File: config.mk
export PLATFORM = ihp-sg13g2
export DESIGN_NAME = mdu_operand_conditioner_flat
export DESIGN_NICKNAME = d
export VERILOG_FILES = /design/src/rtl/mdu_pkg.sv /design/src/rtl/mdu_operand_conditioner_if.sv /design/src/rtl/mdu_cond_fifo.sv /design/src/rtl/mdu_operand_conditioner.sv /design/src/flat_wrapper.sv
export SDC_FILE = /design/constraint.sdc
export NUM_CORES = 1
export LEC_CHECK = 0
export BUFFER_PORTS_ARGS = -buffer_cell sg13g2_buf_2
export CAP_MARGIN = 20
export CORE_MARGIN = 20
export CORE_UTILIZATION = 40
export DETAILED_ROUTE_END_ITERATION = 10
export PLACE_DENSITY = 0.65
export SLEW_MARGIN = 20
export SYNTH_ARGS = -nofsm -noshare
export SYNTH_HDL_FRONTEND = slang
export SYNTH_SLANG_ARGS = --single-unit
File: constraint.sdc
create_clock -name clk -period 0.99 [get_ports clk]
set_clock_uncertainty 0.1 [all_clocks]
set_input_delay 0.099 -clock clk [delete_from_list [all_inputs] [get_ports clk]]
set_output_delay 0.099 -clock clk [all_outputs]
set_load 0.1 [all_outputs]
File: src/rtl/mdu_pkg.sv
// Shared opcode encodings, conditioned-entry types and the operand extension helper
// for the MDU operand conditioner.
package mdu_pkg;

  localparam int MDU_PAR = 32;
  localparam int MDU_OPW = 3;

  localparam logic [MDU_OPW-1:0] OP_MUL    = 3'b000;
  localparam logic [MDU_OPW-1:0] OP_MULH   = 3'b001;
  localparam logic [MDU_OPW-1:0] OP_MULHSU = 3'b010;
  localparam logic [MDU_OPW-1:0] OP_MULHU  = 3'b011;
  localparam logic [MDU_OPW-1:0] OP_DIV    = 3'b100;
  localparam logic [MDU_OPW-1:0] OP_DIVU   = 3'b101;
  localparam logic [MDU_OPW-1:0] OP_REM    = 3'b110;
  localparam logic [MDU_OPW-1:0] OP_REMU   = 3'b111;

  typedef struct packed {
    logic [MDU_PAR:0]     op0;
    logic [MDU_PAR:0]     op1;
    logic [MDU_OPW-1:0]   opCode;
    logic                 neg_q;
    logic                 neg_r;
  } cond_core_t;

  // Special-case fields sit below the core so they can be left out of storage.
  typedef struct packed {
    cond_core_t           core;
    logic                 special;
    logic [MDU_PAR-1:0]   special_result;
  } cond_entry_t;

  function automatic logic [MDU_PAR:0] abs_ext(input logic [MDU_PAR-1:0] x,
                                               input logic is_signed,
                                               input logic mag);
    logic               neg;
    logic [MDU_PAR-1:0] mag_x;
    neg   = is_signed & x[MDU_PAR-1];
    mag_x = ~x + MDU_PAR'(1);
    return (mag && neg) ? {1'b0, mag_x} : {neg, x};
  endfunction

endpackage

File: src/rtl/mdu_operand_conditioner_if.sv
// Issue-side and datapath-side handshake bundle of the MDU operand conditioner.
interface mdu_operand_conditioner_if #(
  parameter int PAR          = 32,
  parameter int OPCODE_WIDTH = 3
);
  logic                    in_valid;
  logic                    in_ready;
  logic [PAR-1:0]          rs1;
  logic [PAR-1:0]          rs2;
  logic [OPCODE_WIDTH-1:0] opCode;
  logic                    out_valid;
  logic                    out_ready;
  logic [PAR:0]            op0;
  logic [PAR:0]            op1;
  logic [OPCODE_WIDTH-1:0] opCode_out;
  logic                    neg_q;
  logic                    neg_r;
  logic                    special;
  logic [PAR-1:0]          special_result;

  modport slave (
    input  in_valid, rs1, rs2, opCode, out_ready,
    output in_ready, out_valid, op0, op1, opCode_out, neg_q, neg_r, special, special_result
  );

  modport master (
    output in_valid, rs1, rs2, opCode, out_ready,
    input  in_ready, out_valid, op0, op1, opCode_out, neg_q, neg_r, special, special_result
  );
endinterface

File: src/rtl/mdu_cond_fifo.sv
// DEPTH-entry synchronous valid/ready FIFO with flush; head entry drives the read data.
module mdu_cond_fifo #(
  parameter int W     = 8,
  parameter int DEPTH = 2
) (
  input  logic         clk,
  input  logic         rst,
  input  logic         flush,
  input  logic         wr_valid_i,
  output logic         wr_ready_o,
  input  logic [W-1:0] wdata_i,
  output logic         rd_valid_o,
  input  logic         rd_ready_i,
  output logic [W-1:0] rdata_o
);
  localparam int PTR_W = (DEPTH > 1) ? $clog2(DEPTH) : 1;
  localparam int CNT_W = $clog2(DEPTH) + 1;

  logic [W-1:0]     mem_q [DEPTH];
  logic [PTR_W-1:0] wptr_q, wptr_d, rptr_q, rptr_d;
  logic [CNT_W-1:0] cnt_q, cnt_d;
  logic             full, empty, push, pop;

  function automatic logic [PTR_W-1:0] ptr_inc(input logic [PTR_W-1:0] p);
    return (DEPTH == 1) ? '0 : p + PTR_W'(1);
  endfunction

  assign full       = (cnt_q == CNT_W'(DEPTH));
  assign empty      = (cnt_q == '0);
  assign wr_ready_o = !full;
  assign rd_valid_o = !empty;
  assign rdata_o    = mem_q[rptr_q];
  // A flush in the same cycle as a write drops the incoming beat.
  assign push       = wr_valid_i && !full && !flush;
  assign pop        = !empty && rd_ready_i;

  always_comb begin
    wptr_d = wptr_q;
    rptr_d = rptr_q;
    cnt_d  = cnt_q;
    if (flush) begin
      wptr_d = '0;
      rptr_d = '0;
      cnt_d  = '0;
    end else begin
      if (push) wptr_d = ptr_inc(wptr_q);
      if (pop)  rptr_d = ptr_inc(rptr_q);
      case ({push, pop})
        2'b10:   cnt_d = cnt_q + CNT_W'(1);
        2'b01:   cnt_d = cnt_q - CNT_W'(1);
        default: cnt_d = cnt_q;
      endcase
    end
  end

  always_ff @(posedge clk) begin
    if (rst) begin
      wptr_q <= '0;
      rptr_q <= '0;
      cnt_q  <= '0;
      for (int i = 0; i < DEPTH; i++) mem_q[i] <= '0;
    end else begin
      wptr_q <= wptr_d;
      rptr_q <= rptr_d;
      cnt_q  <= cnt_d;
      if (push) mem_q[wptr_q] <= wdata_i;
    end
  end

endmodule

File: src/rtl/mdu_operand_conditioner.sv
// Conditions rs1/rs2 for the iterative MDU and queues them in a small FIFO.
// Optional divide special-case bypass is enabled by defining MDU_SPECIAL_CASE_EN.
module mdu_operand_conditioner
  import mdu_pkg::*;
#(
  parameter int PAR          = MDU_PAR,
  parameter int OPCODE_WIDTH = MDU_OPW,
  parameter int DEPTH        = 2,
  parameter int ABS_DIV      = 0
) (
  input  logic                     clk,
  input  logic                     rst,
  input  logic                     flush,
  mdu_operand_conditioner_if.slave io
);
  localparam bit MAG_EN = (ABS_DIV != 0);

  logic [PAR-1:0]          rs1, rs2;
  logic [OPCODE_WIDTH-1:0] opc;
  logic                    is_div, div_signed, use_mag, rs2_zero;
  cond_core_t              core_d, core_q;

  assign rs1        = io.rs1;
  assign rs2        = io.rs2;
  assign opc        = io.opCode;
  assign is_div     = opc[2];
  assign div_signed = !opc[0];
  assign use_mag    = MAG_EN && div_signed;
  assign rs2_zero   = (rs2 == '0);

  always_comb begin
    core_d        = '0;
    core_d.opCode = opc;
    if (!is_div) begin
      core_d.op0 = abs_ext(rs2, !opc[1], 1'b0);
      core_d.op1 = abs_ext(rs1, opc != OP_MULHU, 1'b0);
    end else begin
      core_d.op0 = abs_ext(rs2, div_signed, use_mag);
      core_d.op1 = abs_ext(rs1, div_signed, use_mag);
      if (use_mag) begin
        // A zero divisor keeps the quotient sign positive so all-ones stays all-ones.
        core_d.neg_q = (rs1[PAR-1] ^ rs2[PAR-1]) & !rs2_zero;
        core_d.neg_r = rs1[PAR-1];
      end
    end
  end

`ifdef MDU_SPECIAL_CASE_EN
  localparam logic [PAR-1:0] MIN_VAL = {1'b1, {(PAR-1){1'b0}}};
  localparam int             FIFO_W  = $bits(cond_entry_t);

  logic              spc_d;
  logic [PAR-1:0]    spc_res_d;
  cond_entry_t       wr_entry, rd_entry;
  logic [FIFO_W-1:0] fifo_wdata, fifo_rdata;

  always_comb begin
    spc_d     = 1'b0;
    spc_res_d = '0;
    if (is_div) begin
      if (rs2_zero) begin
        spc_d     = 1'b1;
        spc_res_d = opc[1] ? rs1 : '1;
      end else if (div_signed && (rs1 == MIN_VAL) && (rs2 == '1)) begin
        spc_d     = 1'b1;
        spc_res_d = (opc == OP_REM) ? '0 : MIN_VAL;
      end
    end
  end

  assign wr_entry          = '{core: core_d, special: spc_d, special_result: spc_res_d};
  assign fifo_wdata        = wr_entry;
  assign rd_entry          = cond_entry_t'(fifo_rdata);
  assign core_q            = rd_entry.core;
  assign io.special        = rd_entry.special;
  assign io.special_result = rd_entry.special_result;
`else
  localparam int FIFO_W = $bits(cond_core_t);

  logic [FIFO_W-1:0] fifo_wdata, fifo_rdata;

  assign fifo_wdata        = core_d;
  assign core_q            = cond_core_t'(fifo_rdata);
  assign io.special        = 1'b0;
  assign io.special_result = '0;
`endif

  // ---- stage boundary: conditioned entry registered in the FIFO ----
  mdu_cond_fifo #(
    .W     (FIFO_W),
    .DEPTH (DEPTH)
  ) u_fifo (
    .clk        (clk),
    .rst        (rst),
    .flush      (flush),
    .wr_valid_i (io.in_valid),
    .wr_ready_o (io.in_ready),
    .wdata_i    (fifo_wdata),
    .rd_valid_o (io.out_valid),
    .rd_ready_i (io.out_ready),
    .rdata_o    (fifo_rdata)
  );

  assign io.op0        = core_q.op0;
  assign io.op1        = core_q.op1;
  assign io.opCode_out = core_q.opCode;
  assign io.neg_q      = core_q.neg_q;
  assign io.neg_r      = core_q.neg_r;

endmodule
File: src/flat_wrapper.sv
// flat-port wrapper written by rule: the top's interface ports become plain ports
module mdu_operand_conditioner_flat import mdu_pkg::*;
#(
  parameter int PAR          = MDU_PAR,
  parameter int OPCODE_WIDTH = MDU_OPW,
  parameter int DEPTH        = 2,
  parameter int ABS_DIV      = 0
)
  (clk, rst, flush, io_in_valid, io_rs1, io_rs2, io_opCode, io_out_ready, io_in_ready, io_out_valid, io_op0, io_op1, io_opCode_out, io_neg_q, io_neg_r, io_special, io_special_result);
  mdu_operand_conditioner_if #(.PAR(PAR), .OPCODE_WIDTH(OPCODE_WIDTH)) io_i ();
  input  logic clk;
  input  logic rst;
  input  logic flush;
  input wire logic [$bits(io_i.in_valid)-1:0] io_in_valid;
  input wire logic [$bits(io_i.rs1)-1:0] io_rs1;
  input wire logic [$bits(io_i.rs2)-1:0] io_rs2;
  input wire logic [$bits(io_i.opCode)-1:0] io_opCode;
  input wire logic [$bits(io_i.out_ready)-1:0] io_out_ready;
  output wire logic [$bits(io_i.in_ready)-1:0] io_in_ready;
  output wire logic [$bits(io_i.out_valid)-1:0] io_out_valid;
  output wire logic [$bits(io_i.op0)-1:0] io_op0;
  output wire logic [$bits(io_i.op1)-1:0] io_op1;
  output wire logic [$bits(io_i.opCode_out)-1:0] io_opCode_out;
  output wire logic [$bits(io_i.neg_q)-1:0] io_neg_q;
  output wire logic [$bits(io_i.neg_r)-1:0] io_neg_r;
  output wire logic [$bits(io_i.special)-1:0] io_special;
  output wire logic [$bits(io_i.special_result)-1:0] io_special_result;
  assign io_i.in_valid = io_in_valid;
  assign io_i.rs1 = io_rs1;
  assign io_i.rs2 = io_rs2;
  assign io_i.opCode = io_opCode;
  assign io_i.out_ready = io_out_ready;
  assign io_in_ready = io_i.in_ready;
  assign io_out_valid = io_i.out_valid;
  assign io_op0 = io_i.op0;
  assign io_op1 = io_i.op1;
  assign io_opCode_out = io_i.opCode_out;
  assign io_neg_q = io_i.neg_q;
  assign io_neg_r = io_i.neg_r;
  assign io_special = io_i.special;
  assign io_special_result = io_i.special_result;
  mdu_operand_conditioner #(.PAR(PAR), .OPCODE_WIDTH(OPCODE_WIDTH), .DEPTH(DEPTH), .ABS_DIV(ABS_DIV)) u_core (.clk(clk), .rst(rst), .flush(flush), .io(io_i));
endmodule
==> results of run 1 <==
==> placed cells by master (no fill, tap or decap), types with 2 or more instances in the layout <==
cell type      Yosys  layout
dfrbpq_2           0       2
tiehi              1     143
nor2_1             4       3
buf_8             13      64
o21ai_1           73      73
nor2_2             1       2
nand2b_1           3       3
dfrbpq_1         143     141
mux2_1            69       7
buf_1             41      24
nand3_1            4       4
a21oi_1            3       2
mux2_2             0      62
nor4_2             3       3
buf_16             3     121
and2_1            67      67
buf_2              8      88
inv_1             72      86
dlygate4sd3_1      0      70
nand2_2            0      26
tielo              1      35
nand2_1           70      44
a21o_1            69      69
==> worst min-delay path: stages <==
cell and delay (ns):
buf_2 0.06, or2_1 0.09, buf_1 0.13, a21oi_1 0.05
==> metrics by stage <==
stage                     util [%]  area [µm²]  power [W]  hold slack [ns]
after floorplan                  -       14140   0.009423          0.09447
after global placement       58.81       18110    0.01027           0.1650
after detailed placement     58.81       18110    0.01028           0.1685
after CTS                    71.08       21890    0.01757        -0.008559
after global routing         72.62       22370    0.01808        -0.006333
final                        72.62       22370    0.01759        -0.008362
==> logic make-up after synthesis <==
| kind of cell | after synthesis | share of synthesized area (%) |
|---|---|---|
| other cells | 2 | 0.1150 |
| flops | 143 | 55.52 |
| buf+inv | 149 | 10.87 |
| mux | 69 | 9.922 |
| xor+xnor | 2 | 0.2301 |
| compound gates | 145 | 12.41 |
| simple gates | 160 | 10.93 |
==> sequential cells by signal, summed over array words and instances (netlist names), named ones only <==
| name | flops |
|---|---|
| u_core.u_fifo.rptr_q | 1 |
| u_core.u_fifo.mem_q | 138 |
| u_core.u_fifo.wptr_q | 1 |
| u_core.u_fifo.cnt_q | 2 |
==> repair_timing <==
| item | 4_1_cts | 5_1_grt |
|---|---|---|
| hold buffers | 70 | 1 |
| setup buffers | 20 | 10 |
| pin swaps | 48 | 18 |
| gates resized for setup | 78 | 58 |
| endpoints found under the hold margin | 143 | 1 |
| endpoints found under the setup margin | 209 | 213 |
| cloned | 0 | 0 |
==> report_power, final <==
| group | switching [W] | internal (W) | total, W |
|---|---|---|---|
| Sequential | 0.0000580 | 0.00806 | 0.00812 |
| Clock | 0.00215 | 0.00483 | 0.00698 |
| Combinational | 0.00128 | 0.00122 | 0.00250 |
| Total | 0.00349 | 0.0141 | 0.0176 |
==> synth_stat cells <==
library cell and instances:
buf_4 11, and2_1 67, nor4_2 3, nor2_1 4
or4_1 1, tiehi 1, nor3_1 1, and3_1 1
a21o_1 69, inv_2 1, nand2_1 70, nor2_2 1
mux2_1 69, o21ai_1 73, buf_16 3, or2_1 2
nand3b_1 1, buf_2 8, inv_1 72, xor2_1 1
nand2b_1 3, a21oi_1 3, nand2b_2 1, xnor2_1 1
buf_1 41, nor2b_2 1, nand3_1 4, dfrbpq_1 143
tielo 1, buf_8 13
==> worst paths after layout <==
check                                           startpoint                                  endpoint  slack, ns  depth (start not counted)
setup / recovery                                      flop                                 io_op0[1]      -0.33                          4
hold / removal                                       flush       u_core.u_fifo.cnt_q[0]$_SDFFE_PP0P_     -0.008                          4
setup reg to reg       u_core.u_fifo.cnt_q[1]$_SDFFE_PP0P_  u_core.u_fifo.mem_q[1][63]$_SDFFCE_PN0P_      -0.21                          8
hold reg to reg   u_core.u_fifo.mem_q[1][22]$_SDFFCE_PN0P_  u_core.u_fifo.mem_q[1][22]$_SDFFCE_PN0P_       0.19                          2
==> cell type report <==
cell class	instances	area [µm²]
clock buffer	49	1504
clock inverter	15	81.65
fill	1208	8432
inverter	73	411.9
multi-input combinational	376	4443
sequential	143	7009
tie	178	1292
timing repair buffer	319	7624
==> metal layers <==
layer	GRT usage (%)	part of all wire, %	routed length (µm)
Metal2	21.38	57	16610
Metal3	12.79	41	12180
Metal4	0.1573	1.9	556
Metal5	0.01455	0.037	11
==> impl_results.md, run 1 <==
* Antenna diodes at 0
* Syn-to-layout area delta at 77.26%
* Vias/cell at 4.942
* Final Max Slew Viols at 0
* Layout Nets at 1,212
* Well Taps at 0
* Hold Slack at -0.008362 ns
* Starting density of the core at 40.97%
* Hold crit path type: in -> reg
* Core ar. at 30,800 µm²
* Synthesized area at 12,620 µm²
* Max VDD drop at 24.40 mV
* MaxCap Viol Count at 0
* Worst slew margin at 93.09%
* Critical path fanouts, max at 8
* Seq/Total Area, Yosys at 55.52%
* Post-route ant nets at 0
* DRC Markers at 0
* Setup ws final at -0.3323 ns
* Critical path type: reg -> out
* Top delay family on crit path: buffers and inverters
* RSZ-0062 raised after global routing: yes
* Yosys warnings at 1
* Top cell type by total area after synthesis: dfrbpq_1
* Global-route wire length before repair at 45.52 mm
* Syn avg cell area at 18.83 µm²
* Delay of the slowest critical-path stage at 0.22 ns
* Share of layout cells above drive strength 1 at 32.52%
* IO Pins at 178
* Setup TNS at -41.94 ns
* Die Span Y at 217.6 µm
* Endpoints failing setup at 212
* CTS Buf Count at 49
* Clk root buf: buf_8
* GRT Total Usage at 8.343%
* Fin cells at 1,153
* Maximum clock insertion buffer count at 3
* Post-synthesis register bit count at 143
* PwrDens at 786.6 nW/µm²
* Total congestion overflow at 0
* Post-synthesis cell type count at 30
* Clock sink total at 143
* Dpl ws at -0.1951 ns
* Initial antenna violation count at 0
* Largest net degree at the start of global routing at 17
* CP max-delay cell: dfrbpq_2
* Routed Wire Length at 29.37 mm
* Via count at 5,698
* Period utilization at 133.6%
* Post-Place Cells at 993
* Wire per inst at 25.47 µm
* WP buf/inv at 3
* Worst Path Required at 0.79 ns
* Share of the synthesized area in the top cell type at 55.52%
* Minimum clock period at 1.322 ns
* RePlAce Congestion at 0.5384
* DR iter-0 viols at 178
* Max-fanout violation count at 1
* Mapped Cells at 670
* Router iterations before antenna repair at 4
* Status: complete, but fails checks
* CTS tree: built
* Startpoint Class: flop
* Synth area leaders: dfrbpq_1 (56%), mux2_1 (9.9%), a21o_1 (6.9%)
* Chip Width at 217.6 µm
* Crit end category: output port
* Slew @ Worst Pin at 0.1733 ns
* I/O Buffers at 142
* Post-detail-place hpwl at 20.74 mm
* Die area at 47,350 µm²
* H-tree Lvls at 5
* Clock transition at path regs at 0.03 ns
* Rows at 46
* Vias in the first global route at 6,421
* Crit path arrival time at 1.12 ns
* Leakage at 834.7 nW
* Worst-path cell chain: buf_2 > buf_8 > mux2_2 > buf_16
* Final Hold Vio Count at 3
* Clock Latency Late Sink at 0.37 ns
* Maximum achievable frequency at 0.7562 GHz
* Failing checks: negative hold slack, max-fanout violations, negative setup slack
No activity file was read; power rests on OpenSTA's default activity.
==> inputs of run 2 (changes only) <==
clock period = 1.1 ns   (was 0.99 ns; I/O delays follow)
==> impl_results.md, run 2 (synthesized netlist as in run 1, its figures left out) <==
* Largest net degree at the start of global routing at 17
* IO Pins at 178
* Minimum clock period at 1.339 ns
* Vias/cell at 4.955
* Die area at 47,350 µm²
* Rows at 46
* Critical path type: reg -> out
* Endpoints failing setup at 185
* Vias in the first global route at 6,323
* P_int at 0.01277 W
* Die Span Y at 217.6 µm
* Startpoint Class: flop
* Layout Nets at 1,227
* Routed Wire Length at 29.92 mm
* Setup ws final at -0.2387 ns
* Dpl ws at -0.1420 ns
* MaxCap Viol Count at 0
* Well Taps at 0
* Fill count at 1,129
* Clk pwr share at 39.4%
* Post-detail-place hpwl at 20.53 mm
* Worst Path Required at 0.89 ns
* CTS Buf Count at 49
* Via count at 5,787
* Sw power at 0.003145 W
* Worst Hold Path Cells at 6
* CTS tree: built
* Reg2Reg Depth at 8
* Status: complete, but fails checks
* Post-Place Cell Area at 18,040 µm²
* Commonest non-fill, non-tap cell in the layout: tiehi
* Critical path fanouts, max at 5
* Antenna diodes at 0
* Commonest cells after routing, fill and taps aside: tiehi (143), dfrbpq_1 (141), buf_16 (129)
* Crit end category: output port
* Worst slew margin at 93.02%
* Starting density of the core at 40.97%
* Comb power frac at 14.7%
* Most flop-heavy register: u_core.u_fifo.mem_q
* GRT Total Usage at 8.142%
* Largest regs: u_core.u_fifo.mem_q: 138 flops, u_core.u_fifo.cnt_q: 2 flops
* Clock sink total at 143
* Final Hold Vio Count at 0
* Leakage at 819.2 nW
* H-tree Lvls at 5
* Multi-input logic area at 4565 µm²
* RePlAce Congestion at 0.5520
* Largest register FFs at 138
* PwrDens at 691.3 nW/µm²
* Switching share of total power at 19.76%
* Initial antenna violation count at 0
* Max-fanout violation count at 1
* Clock transition at path regs at 0.03 ns
* Maximum achievable frequency at 0.7470 GHz
* RSZ-0062 raised after global routing: yes
* DRC Markers at 0
* Final Max Slew Viols at 0
* Clock Latency Late Sink at 0.36 ns
* Max VDD drop at 12.43 mV
* I/O Buffers at 142
* Failing checks: max-fanout violations, negative setup slack
* Share of layout cells above drive strength 1 at 36.64%
* Post-route ant nets at 0
* Total congestion overflow at 0
* Period utilization at 121.7%
* Clk root buf: buf_8
* Tot Pwr at 0.01591 W
* Global-route wire length before repair at 44.52 mm
* Maximum clock insertion buffer count at 3
* Utilization after layout at 74.75%
* Wire per inst at 25.62 µm
* Slew @ Worst Pin at 0.1751 ns
* DR iter-0 viols at 181
* Router iterations before antenna repair at 4
* Chip Width at 217.6 µm
* Crit path arrival time at 1.13 ns
* Reg power frac at 45.9%
* Hold crit path type: in -> reg
* Final Cell Area at 23,020 µm²
* Syn-to-layout area delta at 82.46%
* Register Area at 7009 µm²
* Core ar. at 30,800 µm²
run 2: cell types whose count changed in the layout (fill, tap and decap cells not counted), sizes merged:
cell  before  now
buf      298  313
run 2: timing repair:
action                                  CTS  global route
gates resized for setup                 129            91
endpoints found under the setup margin  205           209
pin swaps                                84            67
hold buffers                             70             0
setup buffers                            29            14
hold endpoints to repair                142             0
run 2: worst max-delay path, stage by stage, from the launching register on:
cell and delay [ns]:
dfrbpq_2 0.20, buf_8 0.10, buf_1 0.08, buf_8 0.08, mux2_2 0.20, buf_16 0.10
run 2: layer usage:
layer | vias up | routed length, µm | global-route usage (%)
Metal1 | 3068 | - | -
Metal2 | 2660 | 16910 | 20.54
Metal3 | 59 | 12610 | 12.84
Metal4 | 0 | 402 | 0.04626
Metal5 | - | 0 | 0
run 2: power by group through the flow:
stage	clock network, W	logic (W)	registers [W]
2_1_floorplan	0	0.00111	0.00734
3_3_place_gp	0	0.00185	0.00736
3_5_place_dp	0	0.00186	0.00736
4_1_cts	0.00632	0.00221	0.00730
5_1_grt	0.00659	0.00244	0.00731
6_report	0.00626	0.00234	0.00731
run 2: stage by stage:
stage	instances	hold slack [ns]	setup TNS, ns
after CTS	1158	0.01442	-20.25
after detailed placement	996	0.1781	-10.60
after global routing	1168	0.04725	-31.91
final	1168	0.03136	-18.22
after floorplan	846	0.1055	0
after global placement	996	0.1780	-8.753
run 2: layout make-up:
cell class                 instances  share of cell area, %
inverter                          73                  1.758
sequential                       143                  30.45
timing repair buffer             334                  35.47
multi-input combinational        376                  19.83
clock buffer                      49                  6.534
tie                              178                  5.612
clock inverter                    15                 0.3547
run 2: path summary, 6_finish.rpt:
kind | endpoint | from | slack (ns)
worst max-delay path | io_op1[2] | flop | -0.24
worst min-delay path | u_core.u_fifo.wptr_q$_SDFFE_PP0P_ | io_in_valid | 0.03
worst max register to register | u_core.u_fifo.mem_q[0][17]$_SDFFCE_PN0P_ | u_core.u_fifo.cnt_q[1]$_SDFFE_PP0P_ | -0.10
worst min register to register | u_core.u_fifo.mem_q[1][0]$_SDFFCE_PN0P_ | u_core.u_fifo.mem_q[1][0]$_SDFFCE_PN0P_ | 0.19
==> inputs of run 3 (changes only) <==
PLACE_DENSITY = unset   (was 0.65)
clock period = 1.65 ns   (was 1.1 ns; I/O delays follow)
==> impl_results.md, run 3 (synthesized netlist as in run 1, its figures left out) <==
* Status: complete, but fails checks
* Failing checks: max-fanout violations
* Metal4 global-route usage at 0.03701%
* Vias/cell at 4.831
* Period utilization at 94.42%
* Core ar. at 30,800 µm²
* Layout Nets at 1,176
* Well Taps at 0
* Die Span Y at 217.6 µm
* DR iter-0 viols at 181
* Clk pwr share at 41.1%
* Endpoints failing setup at 0
* Starting density of the core at 40.97%
* GRT Total Usage at 7.663%
* Via count at 5,396
* Clock transition at path regs at 0.02 ns
* IO Pins at 178
* Global-route wire length before repair at 42.14 mm
* Grt peak-use layer: Metal2
* Worst Path Required at 1.38 ns
* Fin cells at 1,117
* Post-route ant nets at 0
* Utilization after layout at 59.02%
* Setup TNS at 0 ns
* CP max-delay cell: dfrbpq_1
* PwrDens at 554.0 nW/µm²
* Most used cell along the critical path: buf_2
* MaxCap Viol Count at 0
* Critical path fanouts, max at 8
* Comb power frac at 10.6%
* Final Max Slew Viols at 0
* Hold crit path type: reg -> reg
* Slew @ Worst Pin at 0.2331 ns
* Die area at 47,350 µm²
* Largest regs: u_core.u_fifo.mem_q: 138 flops, u_core.u_fifo.cnt_q: 2 flops
* Chip Width at 217.6 µm
* Share of layout cells above drive strength 1 at 19.43%
* Post-CTS setup buffer count at 0
* H-tree Lvls at 5
* Largest register FFs at 138
* Most flop-heavy register: u_core.u_fifo.mem_q
* Delay of the slowest critical-path stage at 0.20 ns
* Max-fanout violation count at 1
* Leakage at 936.8 nW
* Vias in the first global route at 6,208
* Post-detail-place hpwl at 20.16 mm
* Total congestion overflow at 0
* Maximum achievable frequency at 0.6419 GHz
* RSZ-0062 raised after global routing: no
* Startpoint Class: flop
* Maximum clock insertion buffer count at 3
* DRC Markers at 0
* Minimum clock period at 1.558 ns
* Worst slew margin at 90.70%
* Crit path arrival time at 1.29 ns
* Rows at 46
* Switching share of total power at 19.54%
* P_int at 0.008101 W
* Metal3 GRT Util at 12.70%
* Tot Pwr at 0.01007 W
* Crit end category: output port
* Clk root buf: buf_8
* Fill count at 1,606
* Initial antenna violation count at 0
* CTS Buf Count at 49
* Clock Latency Late Sink at 0.36 ns
* Syn-to-layout area delta at 44.06%
* Clock sink total at 143
* Reg power frac at 48.4%
* Router iterations before antenna repair at 4
* Sw power at 0.001968 W
* GR Layer Usage Metal2 at 18.54%
* RePlAce Congestion at 0.5439
* Commonest cells after routing, fill and taps aside: dfrbpq_1 (143), tiehi (143), buf_2 (132)
* Largest net degree at the start of global routing at 17
* Routed Wire Length at 26.81 mm
* Max VDD drop at 7.136 mV
* Post-Place Cells at 981
* Critical path type: reg -> out
* Final Hold Vio Count at 0
* Worst-path cell chain: buf_4 > buf_2 > mux2_1 > buf_2
* I/O Buffers at 142
* Wire per inst at 24.00 µm
* CTS tree: built
* Antenna diodes at 0
-- run 3: cell count changes in the layout (fill, tap and decap cells not counted), moves of 8 or more --
cell | previous run | this run
buf_1 | 23 | 50
buf_16 | 129 | 32
buf_2 | 87 | 132
buf_4 | 3 | 11
buf_8 | 71 | 35
mux2_1 | 0 | 69
mux2_2 | 69 | 0
nand2_1 | 11 | 70
nand2_2 | 59 | 0
-- run 3: through the flow --
step	instance area, µm²	hold WS [ns]	setup slack [ns]
floorplan	13890	0.1605	0.4018
global placement	15360	0.1873	0.2307
detailed placement	15370	0.1890	0.1847
CTS	18130	0.1977	0.01007
global route	18180	0.2101	0.001865
finish	18180	0.1935	0.09210
-- run 3: metal layers --
| layer | up-vias | wire [µm] |
|---|---|---|
| Metal4 | 0 | 265 |
| Metal2 | 2400 | 14430 |
| Metal3 | 33 | 12110 |
| Metal1 | 2963 | - |
| Metal5 | - | 0 |
-- run 3: worst paths after layout --
kind | to | startpoint | depth (start not counted) | slack [ns]
worst max-delay path | io_op0[30] | flop | 4 | 0.09
worst min-delay path | u_core.u_fifo.mem_q[1][42]$_SDFFCE_PN0P_ | u_core.u_fifo.mem_q[1][42]$_SDFFCE_PN0P_ | 2 | 0.19
worst max register to register | u_core.u_fifo.mem_q[0][43]$_SDFFCE_PN0P_ | u_core.u_fifo.cnt_q[1]$_SDFFE_PP0P_ | 6 | 0.26
worst min register to register | u_core.u_fifo.mem_q[1][42]$_SDFFCE_PN0P_ | u_core.u_fifo.mem_q[1][42]$_SDFFCE_PN0P_ | 2 | 0.19
-- run 3: critical path, delay by kind of cell (launching register included) --
kind / cells / cell delay (ns)
buf+inv: 3 / 0.53
flops: 1 / 0.20
mux: 1 / 0.20
-- run 3: timing repair --
item,CTS,global route
endpoints found under the setup margin,5,15
endpoints found under the hold margin,142,0
cloned,0,0
hold buffers,72,0
resized for setup,1,10
-- run 3: final cells by class --
type / instances / area [µm²] / share of cell area, %
sequential: 143 / 7005 / 38.54
multi-input combinational: 376 / 4226 / 23.25
timing repair buffer: 283 / 3669 / 20.18
clock buffer: 49 / 1504 / 8.275
tie: 178 / 1292 / 7.107
inverter: 73 / 399.2 / 2.196
clock inverter: 15 / 81.65 / 0.4492
-- run 3: power by group through the flow --
| stage | logic [W] | registers, W | clock network [W] |
|---|---|---|---|
| after floorplan | 0.000725 | 0.00489 | 0 |
| after global placement | 0.000940 | 0.00491 | 0 |
| after detailed placement | 0.000944 | 0.00491 | 0 |
| after CTS | 0.00105 | 0.00487 | 0.00420 |
| after global routing | 0.00113 | 0.00488 | 0.00437 |
| final | 0.00107 | 0.00487 | 0.00413 |
